**config.mk**
```make
export PLATFORM = ihp-sg13g2
export DESIGN_NAME = lsu_subword_rmw
export DESIGN_NICKNAME = d
export VERILOG_FILES = /design/src/rtl/lsu_subword_rmw.sv
export SDC_FILE = /design/constraint.sdc
export NUM_CORES = 1
export LEC_CHECK = 0
export BUFFER_PORTS_ARGS = -buffer_cell sg13g2_buf_2
export CAP_MARGIN = 15
export CORE_ASPECT_RATIO = 0.9
export CORE_MARGIN = 17
export CORE_UTILIZATION = 41
export CTS_BUF_LIST = sg13g2_buf_8 sg13g2_buf_16
export CTS_CLUSTER_SIZE = 8
export DETAILED_ROUTE_END_ITERATION = 7
export PLACE_DENSITY = 0.66
export SYNTH_ARGS = -nofsm -noshare
export SYNTH_HDL_FRONTEND = slang
export SYNTH_SLANG_ARGS = --single-unit
```
**constraint.sdc**
```tcl
create_clock -name clk -period 1.2 [get_ports clk]
set_input_delay 0.24 -clock clk [delete_from_list [all_inputs] [get_ports clk]]
set_output_delay 0.24 -clock clk [all_outputs]
set_load 0.005 [all_outputs]
```
**src/rtl/lsu_subword_rmw.sv**
```systemverilog
// Load/store unit that turns RISC-V byte/half/word accesses into word accesses with RMW stores.
// Optional LSU_PERF_CNT_EN adds load/store/error completion counters.
module lsu_subword_rmw #(
    parameter int unsigned MEM_WORDS = 256
`ifdef LSU_PERF_CNT_EN
    ,
    parameter int unsigned CNT_W = 16
`endif
) (
    input  logic             clk,
    input  logic             rst_n,
    input  logic             req_valid_i,
    output logic             req_ready_o,
    input  logic             req_we_i,
    input  logic [2:0]       req_funct3_i,
    input  logic [31:0]      req_addr_i,
    input  logic [31:0]      req_wdata_i,
    output logic             resp_valid_o,
    output logic [31:0]      resp_rdata_o,
    output logic             resp_err_o,
    output logic             mem_re_o,
    output logic             mem_we_o,
    output logic [31:0]      mem_addr_o,
    output logic [31:0]      mem_wdata_o,
    input  logic [31:0]      mem_rdata_i
`ifdef LSU_PERF_CNT_EN
    ,
    output logic [CNT_W-1:0] ld_cnt_o,
    output logic [CNT_W-1:0] st_cnt_o,
    output logic [CNT_W-1:0] err_cnt_o
`endif
);

    localparam logic [32:0] AddrLimit = 33'(MEM_WORDS) << 2;

    typedef enum logic [1:0] {StIdle, StRd, StWr, StDone} state_e;

    state_e      state_q, state_d;
    logic        we_q, err_q;
    logic [2:0]  funct3_q;
    logic [31:0] addr_q, wdata_q, merge_q, rdata_q;

    logic        accept, req_err;
    logic [31:0] load_data, merged;

    assign accept = req_valid_i && (state_q == StIdle);

    always_comb begin
        logic misal, illegal, oor;
        misal   = (req_funct3_i[1:0] == 2'b01 && req_addr_i[0]) ||
                  (req_funct3_i == 3'b010 && req_addr_i[1:0] != 2'b00);
        illegal = (req_funct3_i == 3'b011) || (req_funct3_i[2:1] == 2'b11) ||
                  (req_we_i && req_funct3_i[2]);
        oor     = {1'b0, req_addr_i} >= AddrLimit;
        req_err = misal || illegal || oor;
    end

    always_comb begin
        logic [7:0]  lane_b;
        logic [15:0] lane_h;
        lane_b = mem_rdata_i[{addr_q[1:0], 3'b000} +: 8];
        lane_h = addr_q[1] ? mem_rdata_i[31:16] : mem_rdata_i[15:0];
        case (funct3_q)
            3'b000:  load_data = {{24{lane_b[7]}}, lane_b};
            3'b001:  load_data = {{16{lane_h[15]}}, lane_h};
            3'b010:  load_data = mem_rdata_i;
            3'b100:  load_data = {24'b0, lane_b};
            3'b101:  load_data = {16'b0, lane_h};
            default: load_data = 32'b0;
        endcase
        merged = mem_rdata_i;
        if (!funct3_q[0]) merged[{addr_q[1:0], 3'b000} +: 8] = wdata_q[7:0];
        else              merged[{addr_q[1], 4'b0000} +: 16] = wdata_q[15:0];
    end

    always_ff @(posedge clk or negedge rst_n) begin
        if (!rst_n) state_q <= StIdle;
        else        state_q <= state_d;
    end

    always_comb begin
        state_d = state_q;
        case (state_q)
            StIdle: begin
                if (accept) begin
                    if (req_err)                      state_d = StDone;
                    else if (!req_we_i)               state_d = StRd;
                    else if (req_funct3_i == 3'b010)  state_d = StWr;
                    else                              state_d = StRd;
                end
            end
            StRd:    state_d = we_q ? StWr : StDone;
            StWr:    state_d = StDone;
            StDone:  state_d = StIdle;
            default: state_d = StIdle;
        endcase
    end

    always_comb begin
        req_ready_o  = (state_q == StIdle);
        mem_re_o     = (state_q == StRd);
        mem_we_o     = (state_q == StWr);
        resp_valid_o = (state_q == StDone);
        resp_err_o   = (state_q == StDone) && err_q;
        resp_rdata_o = rdata_q;
        mem_addr_o   = {addr_q[31:2], 2'b00};
        mem_wdata_o  = (funct3_q == 3'b010) ? wdata_q : merge_q;
    end

    // Load result and RMW merge word are both captured from the single RD cycle.
    always_ff @(posedge clk or negedge rst_n) begin
        if (!rst_n) begin
            we_q     <= 1'b0;
            err_q    <= 1'b0;
            funct3_q <= 3'b0;
            addr_q   <= 32'b0;
            wdata_q  <= 32'b0;
            merge_q  <= 32'b0;
            rdata_q  <= 32'b0;
        end else if (accept) begin
            we_q     <= req_we_i;
            err_q    <= req_err;
            funct3_q <= req_funct3_i;
            addr_q   <= req_addr_i;
            wdata_q  <= req_wdata_i;
            rdata_q  <= 32'b0;
        end else if (state_q == StRd) begin
            if (we_q) merge_q <= merged;
            else      rdata_q <= load_data;
        end
    end

`ifdef LSU_PERF_CNT_EN
    always_ff @(posedge clk or negedge rst_n) begin
        if (!rst_n) begin
            ld_cnt_o  <= '0;
            st_cnt_o  <= '0;
            err_cnt_o <= '0;
        end else if (state_q == StDone) begin
            if (err_q)      err_cnt_o <= err_cnt_o + 1'b1;
            else if (we_q)  st_cnt_o  <= st_cnt_o + 1'b1;
            else            ld_cnt_o  <= ld_cnt_o + 1'b1;
        end
    end
`endif

endmodule

```
**ihp-sg13g2_excerpts/config.mk**
```make
# From ihp-sg13g2/config.mk (excerpt)
# The design's config.mk overrides what is set with ?=.
export DONT_USE_CELLS += \
sg13g2_lgcp_1 \
sg13g2_sighold \
sg13g2_slgcp_1 \
sg13g2_dfrbp_2
export IO_PLACER_V ?= Metal2
export IO_PLACER_H ?= Metal3
export MIN_ROUTING_LAYER    ?= Metal2
export MAX_ROUTING_LAYER    ?= Metal5
```
**ihp-sg13g2_excerpts/tech.lef**
```lef
# From ihp-sg13g2/lef/sg13g2_tech.lef (excerpt)
LAYER Metal1
  TYPE ROUTING ;
  DIRECTION HORIZONTAL ;
  PITCH 0.42 ;
  WIDTH 0.16 ;
END Metal1
LAYER Metal2
  TYPE ROUTING ;
  DIRECTION VERTICAL ;
  PITCH 0.48 ;
  WIDTH 0.20 ;
END Metal2
LAYER Metal3
  TYPE ROUTING ;
  DIRECTION HORIZONTAL ;
  PITCH 0.42 ;
  WIDTH 0.20 ;
END Metal3
LAYER Metal4
  TYPE ROUTING ;
  DIRECTION VERTICAL ;
  PITCH 0.48 ;
  WIDTH 0.20 ;
END Metal4
LAYER Metal5
  TYPE ROUTING ;
  DIRECTION HORIZONTAL ;
  PITCH 0.42 ;
  WIDTH 0.20 ;
END Metal5
# From ihp-sg13g2/lef/sg13g2_stdcell.lef (excerpt)
SITE CoreSite
  CLASS CORE ;
  SIZE 0.48 BY 3.78 ;
END CoreSite
```
**ihp-sg13g2_excerpts/setRC.tcl**
```tcl
# From ihp-sg13g2/setRC.tcl (excerpt)
# Resistance in kohm and capacitance in pF, per um of wire. Final timing uses extracted values instead.
set_layer_rc -layer Metal2 -resistance 2.53519E-03 -capacitance 1.69121E-04
set_layer_rc -layer Metal3 -resistance 1.54329E-03 -capacitance 1.82832E-04
set_layer_rc -layer Metal4 -resistance 6.31424E-04 -capacitance 1.66454E-04
set_layer_rc -layer Metal5 -resistance 6.84051E-04 -capacitance 8.57431E-05
set_wire_rc -signal -resistance 2.07259E-03 -capacitance 1.73072E-04
set_wire_rc -clock -resistance 2.48603E-03 -capacitance 1.44812E-04
```
**ihp-sg13g2_excerpts/cells.lib**
```liberty
/* An excerpt, not the whole library; the values are those that the flow read. Cells: for some kinds
   of gate, the type with the most instances after synthesis of run 1. Some cells of the worst setup
   path after synthesis of run 1 are included. Delay tables are given for some arcs of that path,
   cut to the rows and columns near its slews and loads. Where several tables fit an arc's edges,
   the slowest sets its delay; tables that set no delay on this path are left out. Further tables
   are examples, with their first few index points only. Other cells, attributes and tables are
   omitted. */
/* ihp-sg13g2/lib/sg13g2_stdcell_typ_1p20V_25C.lib */
library (sg13g2_stdcell_typ_1p20V_25C) {
  delay_model : table_lookup;
  capacitive_load_unit (1,pf);
  leakage_power_unit : "1pW";
  time_unit : "1ns";
  voltage_unit : "1V";
  nom_temperature : 25;
  nom_voltage : 1.2;
  operating_conditions (sg13g2_stdcell_typ_1p20V_25C) {
    process : 1;
    temperature : 25;
    voltage : 1.2;
  }
  lu_table_template (TIMING_DELAY_7x7ds1) {
    variable_1 : input_net_transition;
    variable_2 : total_output_net_capacitance;
  }
  power_lut_template (passive_POWER_7x1ds1) {
    variable_1 : input_transition_time;
  }
  cell (sg13g2_a22oi_1) {
    area : 10.8486;
    cell_leakage_power : 138.865;
    pin (Y) {
      direction : "output";
      function : "!((A1*A2)+(B1*B2))";
    }
    pin (A1) {
      direction : "input";
      capacitance : 0.00310361;
      rise_capacitance : 0.00308057;
      fall_capacitance : 0.00312665;
    }
    pin (A2) {
      direction : "input";
      capacitance : 0.00309569;
      rise_capacitance : 0.00314706;
      fall_capacitance : 0.00304433;
    }
    pin (B1) {
      direction : "input";
      capacitance : 0.00303787;
      rise_capacitance : 0.00317505;
      fall_capacitance : 0.0029007;
    }
    pin (B2) {
      direction : "input";
      capacitance : 0.00301539;
      rise_capacitance : 0.00307879;
      fall_capacitance : 0.002952;
    }
  }
  cell (sg13g2_buf_1) {
    area : 7.2576;
    cell_leakage_power : 110.317;
    pin (X) {
      direction : "output";
      function : "A";
    }
    pin (A) {
      direction : "input";
      capacitance : 0.00226339;
      rise_capacitance : 0.00229273;
      fall_capacitance : 0.00223405;
    }
  }
  cell (sg13g2_buf_16) {
    area : 45.36;
    pin (X) {
      direction : "output";
      function : "A";
      timing () {
        related_pin : "A";
        timing_sense : positive_unate;
        timing_type : combinational;
        cell_rise (TIMING_DELAY_7x7ds1) {
          index_1 ("0.0186, 0.0966");
          index_2 ("0.001, 0.3744, 0.624");
          values ( \
            "0.0559696, 0.129942, 0.174003", \
            "0.09361, 0.168776, 0.212744" \
          );
        }
      }
    }
    pin (A) {
      direction : "input";
      capacitance : 0.0170499;
      rise_capacitance : 0.0173358;
      fall_capacitance : 0.016764;
    }
  }
  cell (sg13g2_dfrbpq_1) {
    area : 48.9888;
    cell_leakage_power : 510.516;
    pin (Q) {
      direction : "output";
      function : "IQ";
      timing () {
        related_pin : "CLK";
        timing_sense : non_unate;
        timing_type : rising_edge;
        cell_rise (TIMING_DELAY_7x7ds1) {
          index_1 ("0.0186, 0.0966");
          index_2 ("0.001, 0.0234, 0.039");
          values ( \
            "0.156312, 0.221556, 0.264872", \
            "0.193883, 0.259702, 0.303134" \
          );
        }
      }
    }
    pin (CLK) {
      direction : "input";
      capacitance : 0.00276968;
      rise_capacitance : 0.00296935;
      fall_capacitance : 0.00253673;
      internal_power () {
        rise_power (passive_POWER_7x1ds1) {
          index_1 ("0.0186, 0.0966, 0.174");
          values ( \
            "0.0110468, 0.0106605, 0.0106869" \
          );
        }
      }
    }
    pin (D) {
      direction : "input";
      capacitance : 0.00141962;
      rise_capacitance : 0.00140953;
      fall_capacitance : 0.00142972;
    }
    pin (RESET_B) {
      direction : "input";
      capacitance : 0.00508666;
      rise_capacitance : 0.00509659;
      fall_capacitance : 0.00507838;
    }
    ff (IQ,IQN) {
      clear : "RESET_B'";
      clocked_on : "CLK";
      next_state : "D";
    }
  }
  cell (sg13g2_mux2_1) {
    area : 18.144;
    cell_leakage_power : 246.339;
    pin (X) {
      direction : "output";
      function : "(!S*A0)+(S*A1)";
      timing () {
        related_pin : "S";
        timing_sense : negative_unate;
        timing_type : combinational;
        when : "(A0 * !A1)";
        cell_fall (TIMING_DELAY_7x7ds1) {
          index_1 ("0.0186, 0.0966, 0.174");
          index_2 ("0.001, 0.0234");
          values ( \
            "0.138607, 0.204684", \
            "0.171992, 0.237997", \
            "0.193266, 0.259153" \
          );
        }
      }
    }
    pin (A0) {
      direction : "input";
      capacitance : 0.00278055;
      rise_capacitance : 0.00282301;
      fall_capacitance : 0.00273808;
    }
    pin (A1) {
      direction : "input";
      capacitance : 0.00288461;
      rise_capacitance : 0.0029269;
      fall_capacitance : 0.00284232;
    }
    pin (S) {
      direction : "input";
      capacitance : 0.00505031;
      rise_capacitance : 0.00509659;
      fall_capacitance : 0.00500403;
    }
  }
  cell (sg13g2_nand2_1) {
    area : 7.2576;
    cell_leakage_power : 81.2456;
    pin (Y) {
      direction : "output";
      function : "!(A*B)";
      timing () {
        related_pin : "B";
        timing_sense : negative_unate;
        timing_type : combinational;
        cell_rise (TIMING_DELAY_7x7ds1) {
          index_1 ("0.0186, 0.0966");
          index_2 ("0.001, 0.0234");
          values ( \
            "0.0264791, 0.090237", \
            "0.0522366, 0.133473" \
          );
        }
      }
    }
    pin (A) {
      direction : "input";
      capacitance : 0.00288593;
      rise_capacitance : 0.00292764;
      fall_capacitance : 0.00284422;
    }
    pin (B) {
      direction : "input";
      capacitance : 0.00297812;
      rise_capacitance : 0.00309603;
      fall_capacitance : 0.0028602;
    }
  }
  cell (sg13g2_nor2_1) {
    area : 7.2576;
    pin (Y) {
      direction : "output";
      function : "!(A+B)";
      timing () {
        related_pin : "A";
        timing_sense : negative_unate;
        timing_type : combinational;
        cell_fall (TIMING_DELAY_7x7ds1) {
          index_1 ("0.0186, 0.0966");
          index_2 ("0.001, 0.0234");
          values ( \
            "0.025147, 0.0766595", \
            "0.0514367, 0.123247" \
          );
        }
      }
    }
    pin (A) {
      direction : "input";
      capacitance : 0.00304068;
      rise_capacitance : 0.00301218;
      fall_capacitance : 0.00306918;
    }
    pin (B) {
      direction : "input";
      capacitance : 0.00291906;
      rise_capacitance : 0.00299277;
      fall_capacitance : 0.00284534;
    }
  }
}
```
; The excerpt's cells in the synthesized netlist of run 1
[synth_cell_usage]
columns = cell, count, total_area_um2
row1 = dfrbpq_1, 135, 6613.5
row2 = mux2_1, 125, 2268.0
row3 = nand2_1, 77, 558.8
row4 = a22oi_1, 47, 509.9
row5 = buf_1, 41, 297.6
row6 = nor2_1, 5, 36.3
row7 = buf_16, 2, 90.7
row8 = other types (23), 179, 1805.3
row9 = all cells, 611, 12180.1

; Worst setup path after synthesis of run 1, arc by arc
; No wires, ideal clock.
[synth_path_start]
kind = reg-to-output
launch_clk_at_ns = 0.0000
[synth_path_arcs]
columns = cell, pins, edge_in_out, in_slew_ns, load_pF, arc_delay_ns
row1 = dfrbpq_1, CLK to Q, rise to rise, 0.0000, 0.0173, 0.1948
row2 = buf_16, A to X, rise to rise, 0.0798, 0.0230, 0.0899
row3 = nor2_1, A to Y, rise to fall, 0.0226, 0.0053, 0.0367
row4 = nand2_1, B to Y, fall to rise, 0.0295, 0.0039, 0.0385
row5 = buf_4, A to X, rise to rise, 0.0318, 0.0272, 0.0994
row6 = buf_2, A to X, rise to rise, 0.0445, 0.0510, 0.1448
row7 = mux2_1, S to X, rise to fall, 0.1126, 0.0050, 0.1882
[synth_path_end]
arrival_ns = 0.7924
t_required_ns = 0.9600
path_slack_ns = 0.1676

==> out/results.tsv, run 1 <==
stage	metric	value	unit
detailed_routing	DR pass1 iterations	4	
grt	pin count of the biggest net entering global routing	17	
pwr	Pwr Total	23.16	mW
clocking	Skew-Pair Late Insertion Delay	0.37	ns
clocking	Inserted Clock Buffers	49	
timing	fin crit period	1.360	ns
yosys	cells after synthesis	611	
yosys	post-synthesis sequential area ratio	54.30	%
yosys	top-count cell post-synth	dfrbpq_1	
grt	GRT Util Overall	9.481	%
yosys	Synth Area per Inst	19.94	sq um
detailed_routing	wire length per cell	33.99	microns
outcome	outcome	finished, violations left	
grt	wire length of the first global-routing pass	45.25	mm
timing	fmax	735.3	MHz
setup_path	WP data required	0.96	ns
final_layout	antenna cells	0	
final_layout	sequential cell area	0.006619	sq mm
setup_path	CP Data Arrival Time	1.12	ns
timing	Max-slew headroom	86.83	%
yosys	largest cells by area after synthesis	dfrbpq_1 (54%), mux2_1 (19%), nand2_1 (4.6%)	
timing	Final Hold Viols	0	
yosys	YS warnings	1	
die	DIE HEIGHT	197.5	microns
yosys	biggest area consumer among synthesized cells	dfrbpq_1	
yosys	#FFs+latches synth	135	
yosys	Mapped Area	0.01218	sq mm
clocking	clock sinks	135	
detailed_routing	residual DRC count	0	
grt	GRT overflow	0	
setup_path	crit-path max FO	8	
timing	max-fanout violation count	1	
die	Tapcell Cnt	0	
flow_run	max_cap viols	0	
timing	RSZ-0062 raised after global routing	yes	
placed_design	GP Congestion	0.6353	
yosys	post-synth top area share	54.30	%
clocking	Clock Tree Root	buf_8	
detailed_routing	antenna viol nets, final	0	
clocking	CTS tree	built	
timing	Slew Viols, Final	0	
detailed_routing	via count	5612	
timing	clock skew	0.008173	ns
setup_path	critical path class	flop to primary output	
detailed_routing	drt first-iter violations	284	
die	core area	0.02873	sq mm
final_layout	area grow syn2layout	31.35	%
die	I/O pin total	204	
grt	vias in the first global route	6116	
yosys	Yosys cell types	30	
outcome	failing checks	fanout limit, setup timing	
detailed_routing	DRT Wirelength	30.76	mm
clocking	CTS Hold Bufs	0	
die	chip width	215.7	microns
final_layout	Layout Nets	1003	
die	Die Footprint	0.04261	sq mm
timing	Worst Slack Setup Final	-0.1600	ns
timing	Hold WS	0.06266	ns
yosys	top cells by count, synth	dfrbpq_1 (135), mux2_1 (125), nand2_1 (77)	
timing	fin crit share	113.3	%
final_layout	area of the multi-input gates	0.004746	sq mm
timing	final setup violation count	32	
clocking	H-tree levels	5	
pwr	power density over cell area	1447	mW/mm^2
final_layout	fillers	1504	
grt	initial antenna violation count	0	
detailed_routing	number of vias per cell	6.201	
die	Std-Cell Rows	42	
pwr	Leak	934.8	nW
clocking	clock-pin slew on the worst setup and hold paths	0.03	ns
worst_hold_path	HP Class	primary input to flop	
pwr	worst IR drop on VDD	16.59	mV
setup_path	nature of the critical path endpoint	primary output	
die	initial core utilization	42.40	%
placed_design	Detailed Place HPWL	24.48	mm
yosys	Most used DFF post-synth	dfrbpq_1	
final_layout	ratio of cells with drive above 1 in the final layout	34.81	%
setup_path	Setup crit start kind	flop	
clocking	worst-case clock buffer depth	3	
placed_design	port bufs	201	
timing	actual slew at the worst max-slew pin	0.3301	ns
## placed cells by master (no fill, tap or decap), drive strengths merged
master  count
nand4       2
a21o        8
nand3b      1
tielo       2
buf       361
nor2       10
nor2b      11
or3         1
nand3       2
inv        21
and2       12
a21oi      11
nand2      78
nor3        2
nor4        6
a221oi     10
mux2      125
dfrbpq    135
nand2b     20
o21ai      40
a22oi      47
## critical path: stages, from the launching register on
cell	delay [ns]
dfrbpq_1	0.18
nor2_2	0.08
nand2_2	0.08
buf_8	0.11
buf_16	0.08
mux2_1	0.14
buf_2	0.08
## registers in the layout (all words and copies together), names as in the netlist
signal	flops
merge_q	32
addr_q	32
resp_rdata_o	32
we_q	1
funct3_q	3
wdata_q	32
state_q	2
err_q	1
## cells by family after synthesis
family	after synthesis	synth area share (%)
DFF	135	54.30
buffers and inverters	89	6.912
AOI/OAI and AO/OA	116	10.14
muxes	125	18.62
other	1	0.05959
and+or+nand+nor	145	9.966
## layer usage
| metal | GRT usage [%] | vias up | wire length [microns] |
|---|---|---|---|
| Metal5 | 0 | - | 53 |
| Metal4 | 0.08152 | 2 | 920 |
| Metal3 | 16.36 | 133 | 14550 |
| Metal2 | 21.98 | 2663 | 15240 |
| Metal1 | - | 2814 | - |
## timing repair
action | CTS | global route
cloned | 0 | 0
endpoints found under the setup margin | 33 | 77
gates resized for setup | 25 | 10
setup buffers | 13 | 6
pin swaps | 9 | 4
## report_power, final
part / internal [mW] / switching (mW)
sequential: 9.23 / 0.947
combinational: 4.16 / 3.20
clock: 3.96 / 1.66
total: 17.4 / 5.81
## path summary, 6_finish.rpt
kind	startpoint	endpoint	slack, ns	cells past startpoint
setup / recovery	funct3_q[0]	mem_wdata_o[15]	-0.16	6
hold / removal	req_wdata_i[19]	wdata_q[19]	0.06	2
setup reg to reg	addr_q[1]	resp_rdata_o[1]	0.08	6
hold reg to reg	merge_q[8]	merge_q[8]	0.29	2
max in group asynchronous	rst_n	wdata_q[2]	0.60	3
min in group asynchronous	rst_n	addr_q[14]	0.24	2
## through the flow
step | TNS (ns) | area (sq um) | instances | util [%] | setup slack, ns
floorplan | 0 | 12190 | 612 | - | 0.1676
global placement | 0 | 14120 | 834 | 49.14 | 0.004598
finish | -4.577 | 16000 | 905 | 55.70 | -0.1600
global route | -7.122 | 16000 | 905 | 55.70 | -0.2429
detailed placement | -0.03595 | 14120 | 834 | 49.14 | -0.03595
CTS | -5.862 | 15940 | 903 | 55.48 | -0.1923
## final cells by class
type,count,area share (%)
clock buffers,49,9.400
tie cells,2,0.09071
inverters,14,0.4762
flip-flops and latches,135,41.37
multi-input cells,386,29.66
repair buffers,312,18.77
clock inverters,7,0.2381
(Power assumes the default switching activity.)
==> run 2: changes to the inputs <==
- SETUP_SLACK_MARGIN: unset -> 0.4
==> run 2 against run 1 <==
Effect of this change: the flow still finishes with violations (fanout limit, setup timing); total power is 8.4% higher; via count is 6.0% higher; design area is 11% higher; hold slack worse by 0.0038 ns; global-route usage is 0.39 points higher; die area stayed put; sequential power hardly changed; final cell count is 8.7% higher; worst setup slack worse by 0.015 ns; critical path type unchanged; sequential share of layout area is 3.8 points lower.
==> out/results.tsv, run 2 (synthesis results as in run 1) <==
stage	metric	value	unit	change
die	DIE HEIGHT	197.5	microns	unchanged
final_layout	area of the multi-input gates	0.004854	sq mm	+2.3%
die	Std-Cell Rows	42		unchanged
setup_path	WP buf/inv	3		unchanged
clocking	Inserted Clock Buffers	49		unchanged
outcome	outcome	finished, violations left		
final_layout	final core occ	62.00	%	+6.3 points
detailed_routing	wire length per cell	32.71	microns	-3.7%
final_layout	antenna cells	0		unchanged
timing	Slew Viols, Final	0		unchanged
pwr	P_sw	6.287	mW	+8.2%
pwr	Flop pwr share	41.3	%	-2.6 points
timing	max-fanout violation count	1		unchanged
final_layout	Layout Nets	1082		+7.9%
pwr	internal power	18.82	mW	+8.5%
detailed_routing	number of vias per cell	6.045		-2.5%
die	I/O pin total	204		unchanged
clocking	Skew-Pair Late Insertion Delay	0.38	ns	about the same
pwr	Comb pwr share	36.2	%	+4.4 points
final_layout	commonest non-fill, non-tap cell in the layout	buf_2		
timing	fin crit share	114.6	%	+1.2 points
die	core area	0.02873	sq mm	unchanged
setup_path	critical path class	flop to primary output		
setup_path	logic depth of the worst setup path including buffers	6		unchanged
clocking	clock-pin slew on the worst setup and hold paths	0.02	ns	about the same
setup_path	Setup crit start kind	flop		
clocking	H-tree levels	5		unchanged
clocking	CTS tree	built		
grt	GRT Util Overall	9.868	%	+0.39 points
timing	RSZ-0062 raised after global routing	yes		
setup_path	CP max stage delay	0.18	ns	about the same
setup_path	reg2reg path depth	11		+5
die	chip width	215.7	microns	unchanged
timing	actual slew at the worst max-slew pin	0.2594	ns	-0.07071 ns
setup_path	CP Data Arrival Time	1.13	ns	about the same
timing	TNS Setup	-5.188	ns	-0.6110 ns
setup_path	WP data required	0.96	ns	about the same
final_layout	fillers	1400		-6.9%
flow_run	max_cap viols	0		unchanged
pwr	worst IR drop on VDD	12.45	mV	-25%
detailed_routing	DR pass1 iterations	4		unchanged
timing	Worst Slack Setup Final	-0.1748	ns	-0.01479 ns
grt	vias in the first global route	6297		+3.0%
detailed_routing	DRT Wirelength	32.19	mm	+4.7%
grt	wire length of the first global-routing pass	47.33	mm	+4.6%
timing	clock skew	0.02258	ns	+0.01440 ns
grt	initial antenna violation count	0		unchanged
detailed_routing	drt first-iter violations	327		+15%
final_layout	ratio of cells with drive above 1 in the final layout	42.07	%	+7.3 points
pwr	Leak	858.6	nW	-8.2%
setup_path	Critical Path End	mem_wdata_o[30]		
setup_path	launch point of the critical path	funct3_q[2]		
die	initial core utilization	42.40	%	unchanged
pwr	power density over cell area	1410	mW/mm^2	-2.6%
timing	final setup violation count	46		+44%
grt	GRT overflow	0		unchanged
placed_design	Detailed Place HPWL	24.12	mm	-1.5%
setup_path	Crit-path slowest cell	dfrbpq_2		
setup_path	CP most frequent cell	buf_8		
timing	fmax	727.4	MHz	-1.1%
clocking	clock sinks	135		unchanged
final_layout	Final Cell Area	0.01781	sq mm	+11%
setup_path	R2R Path End	resp_rdata_o[0]		
timing	Final Hold Viols	0		unchanged
clocking	worst-case clock buffer depth	3		unchanged
final_layout	area grow syn2layout	46.22	%	
setup_path	nature of the critical path endpoint	primary output		
outcome	failing checks	fanout limit, setup timing		
setup_path	R2R Path Start	funct3_q[0]		
timing	Max-slew headroom	89.65	%	+2.8 points
final_layout	sequential cell area	0.006686	sq mm	+1.0%
setup_path	worst path cell trace	nor2_2 -> nand2_2 -> buf_8 -> buf_8 -> mux2_1 -> buf_2		
die	Die Footprint	0.04261	sq mm	unchanged
placed_design	placed instance area	0.01408	sq mm	-0.28%
setup_path	Crit path max-delay family	buffers and inverters		
detailed_routing	via count	5948		+6.0%
placed_design	GP Congestion	0.6059		-4.6%
setup_path	R2R Setup Slk	-0.07	ns	-0.15 ns
grt	pin count of the biggest net entering global routing	17		unchanged
detailed_routing	antenna viol nets, final	0		unchanged
worst_hold_path	HP Class	primary input to flop		
final_layout	most frequent cells in the layout	buf_2 (222), mux2_1 (125), buf_1 (104)		
detailed_routing	residual DRC count	0		unchanged
clocking	Clock Tree Root	buf_8		
pwr	Sw Share	25.04	%	-0.041 points
placed_design	port bufs	201		unchanged
pwr	Clock power frac	22.5	%	-1.8 points
placed_design	DP Worst Slack	0.03884	ns	+0.07479 ns
setup_path	crit-path max FO	7		-1
die	Tapcell Cnt	0		unchanged
timing	fin crit period	1.375	ns	+0.01479 ns
-- run 2: cell count changes in the layout (fill, tap and decap cells not counted), moves of 3 or more --
cell      before  now
a21oi_1        8    1
a21oi_2        3   10
buf_1         69  104
buf_16        19   34
buf_8         43   74
dfrbpq_1     132   95
dfrbpq_2       3   40
nor2b_1       10    7
nor2b_2        1    4
nor4_1         6    3
nor4_2         0    3
-- run 2: routing by layer --
layer / vias to the layer above / track usage [%] / wire (microns)
Metal2: 2803 / 23.76 / 16530
Metal3: 166 / 16.22 / 14540
Metal1: 2979 / - / -
Metal4: 0 / 0.1936 / 1129
Metal5: - / 0 / 0
-- run 2: per-stage QoR --
step	total power, mW	instances	hold slack (ns)
6_report	25.11	984	0.05888
5_1_grt	26.25	984	0.006146
4_1_cts	24.31	954	0.03960
3_5_place_dp	16.98	823	0.2803
3_3_place_gp	16.77	823	0.2754
2_1_floorplan	14.83	612	0.2616
-- run 2: what timing repair did --
action | 4_1_cts | 5_1_grt
hold buffers | 0 | 0
gates resized for setup | 124 | 61
pin swaps | 44 | 27
endpoints found under the setup margin | 233 | 234
setup buffers | 75 | 30
-- run 2: how the worst min path moves through the flow --
stage	from	end	slack [ns]	cells after the start
2_1_floorplan	err_q	err_q	0.26	2
3_3_place_gp	err_q	err_q	0.28	2
3_5_place_dp	err_q	err_q	0.28	2
4_1_cts	req_wdata_i[27]	wdata_q[27]	0.04	2
5_1_grt	req_wdata_i[7]	wdata_q[7]	0.006	2
6_report	req_wdata_i[7]	wdata_q[7]	0.06	2
-- run 2: layout make-up --
type | instances | area share [%]
Clock buffer | 49 | 8.445
Clock inverter | 7 | 0.2139
Inverter | 14 | 0.4278
Multi-Input combinational cell | 386 | 27.25
Sequential cell | 135 | 37.54
Tie cell | 2 | 0.08149
Timing Repair Buffer | 391 | 26.05
-- run 2: power groups by stage --
stage               registers (mW)  logic [mW]  clock network, mW
global placement              10.2        6.55                  0
detailed placement            10.3        6.72                  0
CTS                           10.3        8.38               5.67
finish                        10.4        9.10               5.64
floorplan                     9.84        4.98                  0
global route                  10.6        9.77               5.93
==> run 3: changes to the inputs <==
--- a/config.mk
+++ b/config.mk
@@ -9,10 +9,10 @@
 export CAP_MARGIN = 15
 export CORE_ASPECT_RATIO = 0.9
-export CORE_MARGIN = 17
+export CORE_MARGIN = 20
 export CORE_UTILIZATION = 41
 export CTS_BUF_LIST = sg13g2_buf_8 sg13g2_buf_16
 export CTS_CLUSTER_SIZE = 8
 export DETAILED_ROUTE_END_ITERATION = 7
-export PLACE_DENSITY = 0.66
+export PLACE_DENSITY_LB_ADDON = 0.15
 export SETUP_SLACK_MARGIN = 0.4
 export SYNTH_ARGS = -nofsm -noshare
==> constraint.sdc (replaced) <==
create_clock -name clk -period 1.2 [get_ports clk]
set_input_delay 0.24 -clock clk [delete_from_list [all_inputs] [get_ports clk]]
set_output_delay 0.24 -clock clk [all_outputs]
set_load 0.01 [all_outputs]
==> run 3 against run 2 <==
Effect of this change: the flow still finishes with violations (fanout limit, setup timing); critical path depth unchanged; hold slack gained 0.0058 ns; fmax grew 1.8%; register-to-register slack better by 0.07 ns; design area hardly changed; via count fell by 3.4%; sequential share of layout area about the same; count of clock-buffer cells in the layout stayed put; non-clock buffer count is 13 lower; clock power barely moved; routed wire length is 1.9% higher; die area increased by 5.9%; largest cell class unchanged.
==> out/results.tsv, run 3 (synthesis results as in run 1) <==
stage	metric	value	unit	change
pwr	power density over cell area	1425	mW/mm^2	+1.1%
placed_design	port bufs	201		unchanged
detailed_routing	DR pass1 iterations	4		unchanged
grt	pin count of the biggest net entering global routing	17		unchanged
grt	vias in the first global route	6151		-2.3%
setup_path	critical path class	flop to primary output		
pwr	Pwr Total	25.38	mW	+1.1%
timing	fmax	740.7	MHz	+1.8%
timing	Final Hold Viols	0		unchanged
worst_hold_path	WHS Endpoint	wdata_q[2]		
outcome	outcome	finished, violations left		
worst_hold_path	cell depth of the worst hold path	2		unchanged
die	Std-Cell Rows	42		unchanged
placed_design	Detailed Place HPWL	25.36	mm	+5.2%
grt	initial antenna violation count	0		unchanged
timing	Worst Slack Setup Final	-0.1500	ns	+0.02476 ns
setup_path	WP data required	0.96	ns	about the same
clocking	Inserted Clock Buffers	49		unchanged
final_layout	area grow syn2layout	46.25	%	about the same
clocking	CTS tree	built		
timing	Max-slew headroom	90.07	%	+0.41 points
timing	TNS Setup	-4.378	ns	+0.8100 ns
timing	fin crit period	1.350	ns	-0.02476 ns
clocking	Clock Tree Root	buf_8		
outcome	failing checks	fanout limit, setup timing		
setup_path	nature of the critical path endpoint	primary output		
die	chip width	221.7	microns	+2.8%
clocking	Skew-Pair Late Insertion Delay	0.37	ns	about the same
setup_path	crit-path max FO	8		+1
timing	RSZ-0062 raised after global routing	yes		
clocking	clock sinks	135		unchanged
timing	actual slew at the worst max-slew pin	0.2491	ns	-0.01033 ns
detailed_routing	residual DRC count	0		unchanged
clocking	clock-pin slew on the worst setup and hold paths	0.03	ns	about the same
grt	GRT overflow	0		unchanged
detailed_routing	via count	5746		-3.4%
pwr	Leak	862.6	nW	+0.46%
worst_hold_path	HP Class	primary input to flop		
clocking	worst-case clock buffer depth	3		unchanged
timing	max-fanout violation count	1		unchanged
final_layout	most frequent cells in the layout	buf_2 (200), mux2_1 (125), buf_1 (100)		
detailed_routing	number of vias per cell	5.912		-2.2%
worst_hold_path	Hold Crit Start	req_wdata_i[2]		
pwr	worst IR drop on VDD	19.48	mV	+57%
setup_path	R2R Setup Slk	0	ns	+0.07 ns
setup_path	CP Data Arrival Time	1.11	ns	-0.02 ns
setup_path	R2R Path Start	funct3_q[0]		
detailed_routing	antenna viol nets, final	0		unchanged
timing	final setup violation count	33		-28%
detailed_routing	DRT Wirelength	32.81	mm	+1.9%
die	Die Footprint	0.04512	sq mm	+5.9%
timing	Slew Viols, Final	0		unchanged
final_layout	antenna cells	0		unchanged
setup_path	reg2reg path depth	7		-4
clocking	CTS Hold Bufs	0		unchanged
die	DIE HEIGHT	203.5	microns	+3.0%
detailed_routing	drt first-iter violations	283		-13%
detailed_routing	wire length per cell	33.76	microns	+3.2%
timing	fin crit share	112.5	%	-2.1 points
placed_design	GP Congestion	0.5614		-7.3%
die	I/O pin total	204		unchanged
die	initial core utilization	42.29	%	-0.11 points
setup_path	R2R Path End	resp_rdata_o[11]		
final_layout	ratio of cells with drive above 1 in the final layout	40.23	%	-1.8 points
die	core area	0.02881	sq mm	+0.27%
timing	Hold WS	0.06464	ns	+0.005756 ns
flow_run	max_cap viols	0		unchanged
final_layout	commonest non-fill, non-tap cell in the layout	buf_2		
grt	wire length of the first global-routing pass	46.81	mm	-1.1%
timing	clock skew	0.005720	ns	-0.01686 ns
grt	GRT Util Overall	9.350	%	-0.52 points
setup_path	Setup crit start kind	flop		
final_layout	Layout Nets	1069		-1.2%
clocking	H-tree levels	5		unchanged
die	Tapcell Cnt	0		unchanged
## run 3: cell count changes in the layout (fill, tap and decap cells not counted), sizes merged
| cell | delta |
|---|---|
| inv | +1 |
| buf | -13 |
## run 3: per-stage QoR
step,util (%),cells,setup slack [ns],area (sq um)
5_1_grt,61.85,972,-0.2207,17820
6_report,61.85,972,-0.1500,17820
4_1_cts,59.10,936,-0.1873,17020
3_5_place_dp,48.97,827,0.04085,14110
3_3_place_gp,48.97,827,0.06520,14110
2_1_floorplan,-,612,0.2063,12740
## run 3: worst max-delay path: stages, from the launching register on
cell	delay [ns]
dfrbpq_2	0.18
nor2_2	0.07
nand2_2	0.06
buf_8	0.11
buf_2	0.10
mux2_1	0.14
buf_2	0.09
## run 3: where the power goes
group	switching [mW]	internal, mW
combinational	3.79	5.57
sequential	1.07	9.34
clock	1.64	3.97
## run 3: worst max-delay path by stage
stage	start	endpoint	slack, ns	cells after the start
floorplan	funct3_q[0]	resp_rdata_o[8]	0.21	7
global placement	req_addr_i[26]	state_q[1]	0.07	5
detailed placement	req_addr_i[26]	state_q[1]	0.04	5
CTS	funct3_q[0]	mem_wdata_o[26]	-0.19	6
global route	funct3_q[0]	mem_wdata_o[28]	-0.22	6
finish	funct3_q[0]	mem_wdata_o[5]	-0.15	6
## run 3: timing repair
item / CTS / global route
hold endpoints to repair: 0 / 0
endpoints found under the setup margin: 230 / 234
setup buffers: 52 / 36
resized for setup: 112 / 65
pin swaps: 8 / 3
## run 3: per-layer routing
metal | track usage (%) | wire length (microns)
Metal2 | 22.26 | 17430
Metal3 | 15.65 | 14710
Metal4 | 0.1255 | 668
Metal5 | 0 | 0
## run 3: cell type report
cell class | count | area [sq um]
flip-flops and latches | 135 | 6682
multi-input cells | 386 | 4792
repair buffers | 378 | 4703
tie cells | 2 | 14.52
inverters | 14 | 76.20
clock inverters | 8 | 43.55
fillers | 1431 | 10990
clock buffers | 49 | 1504
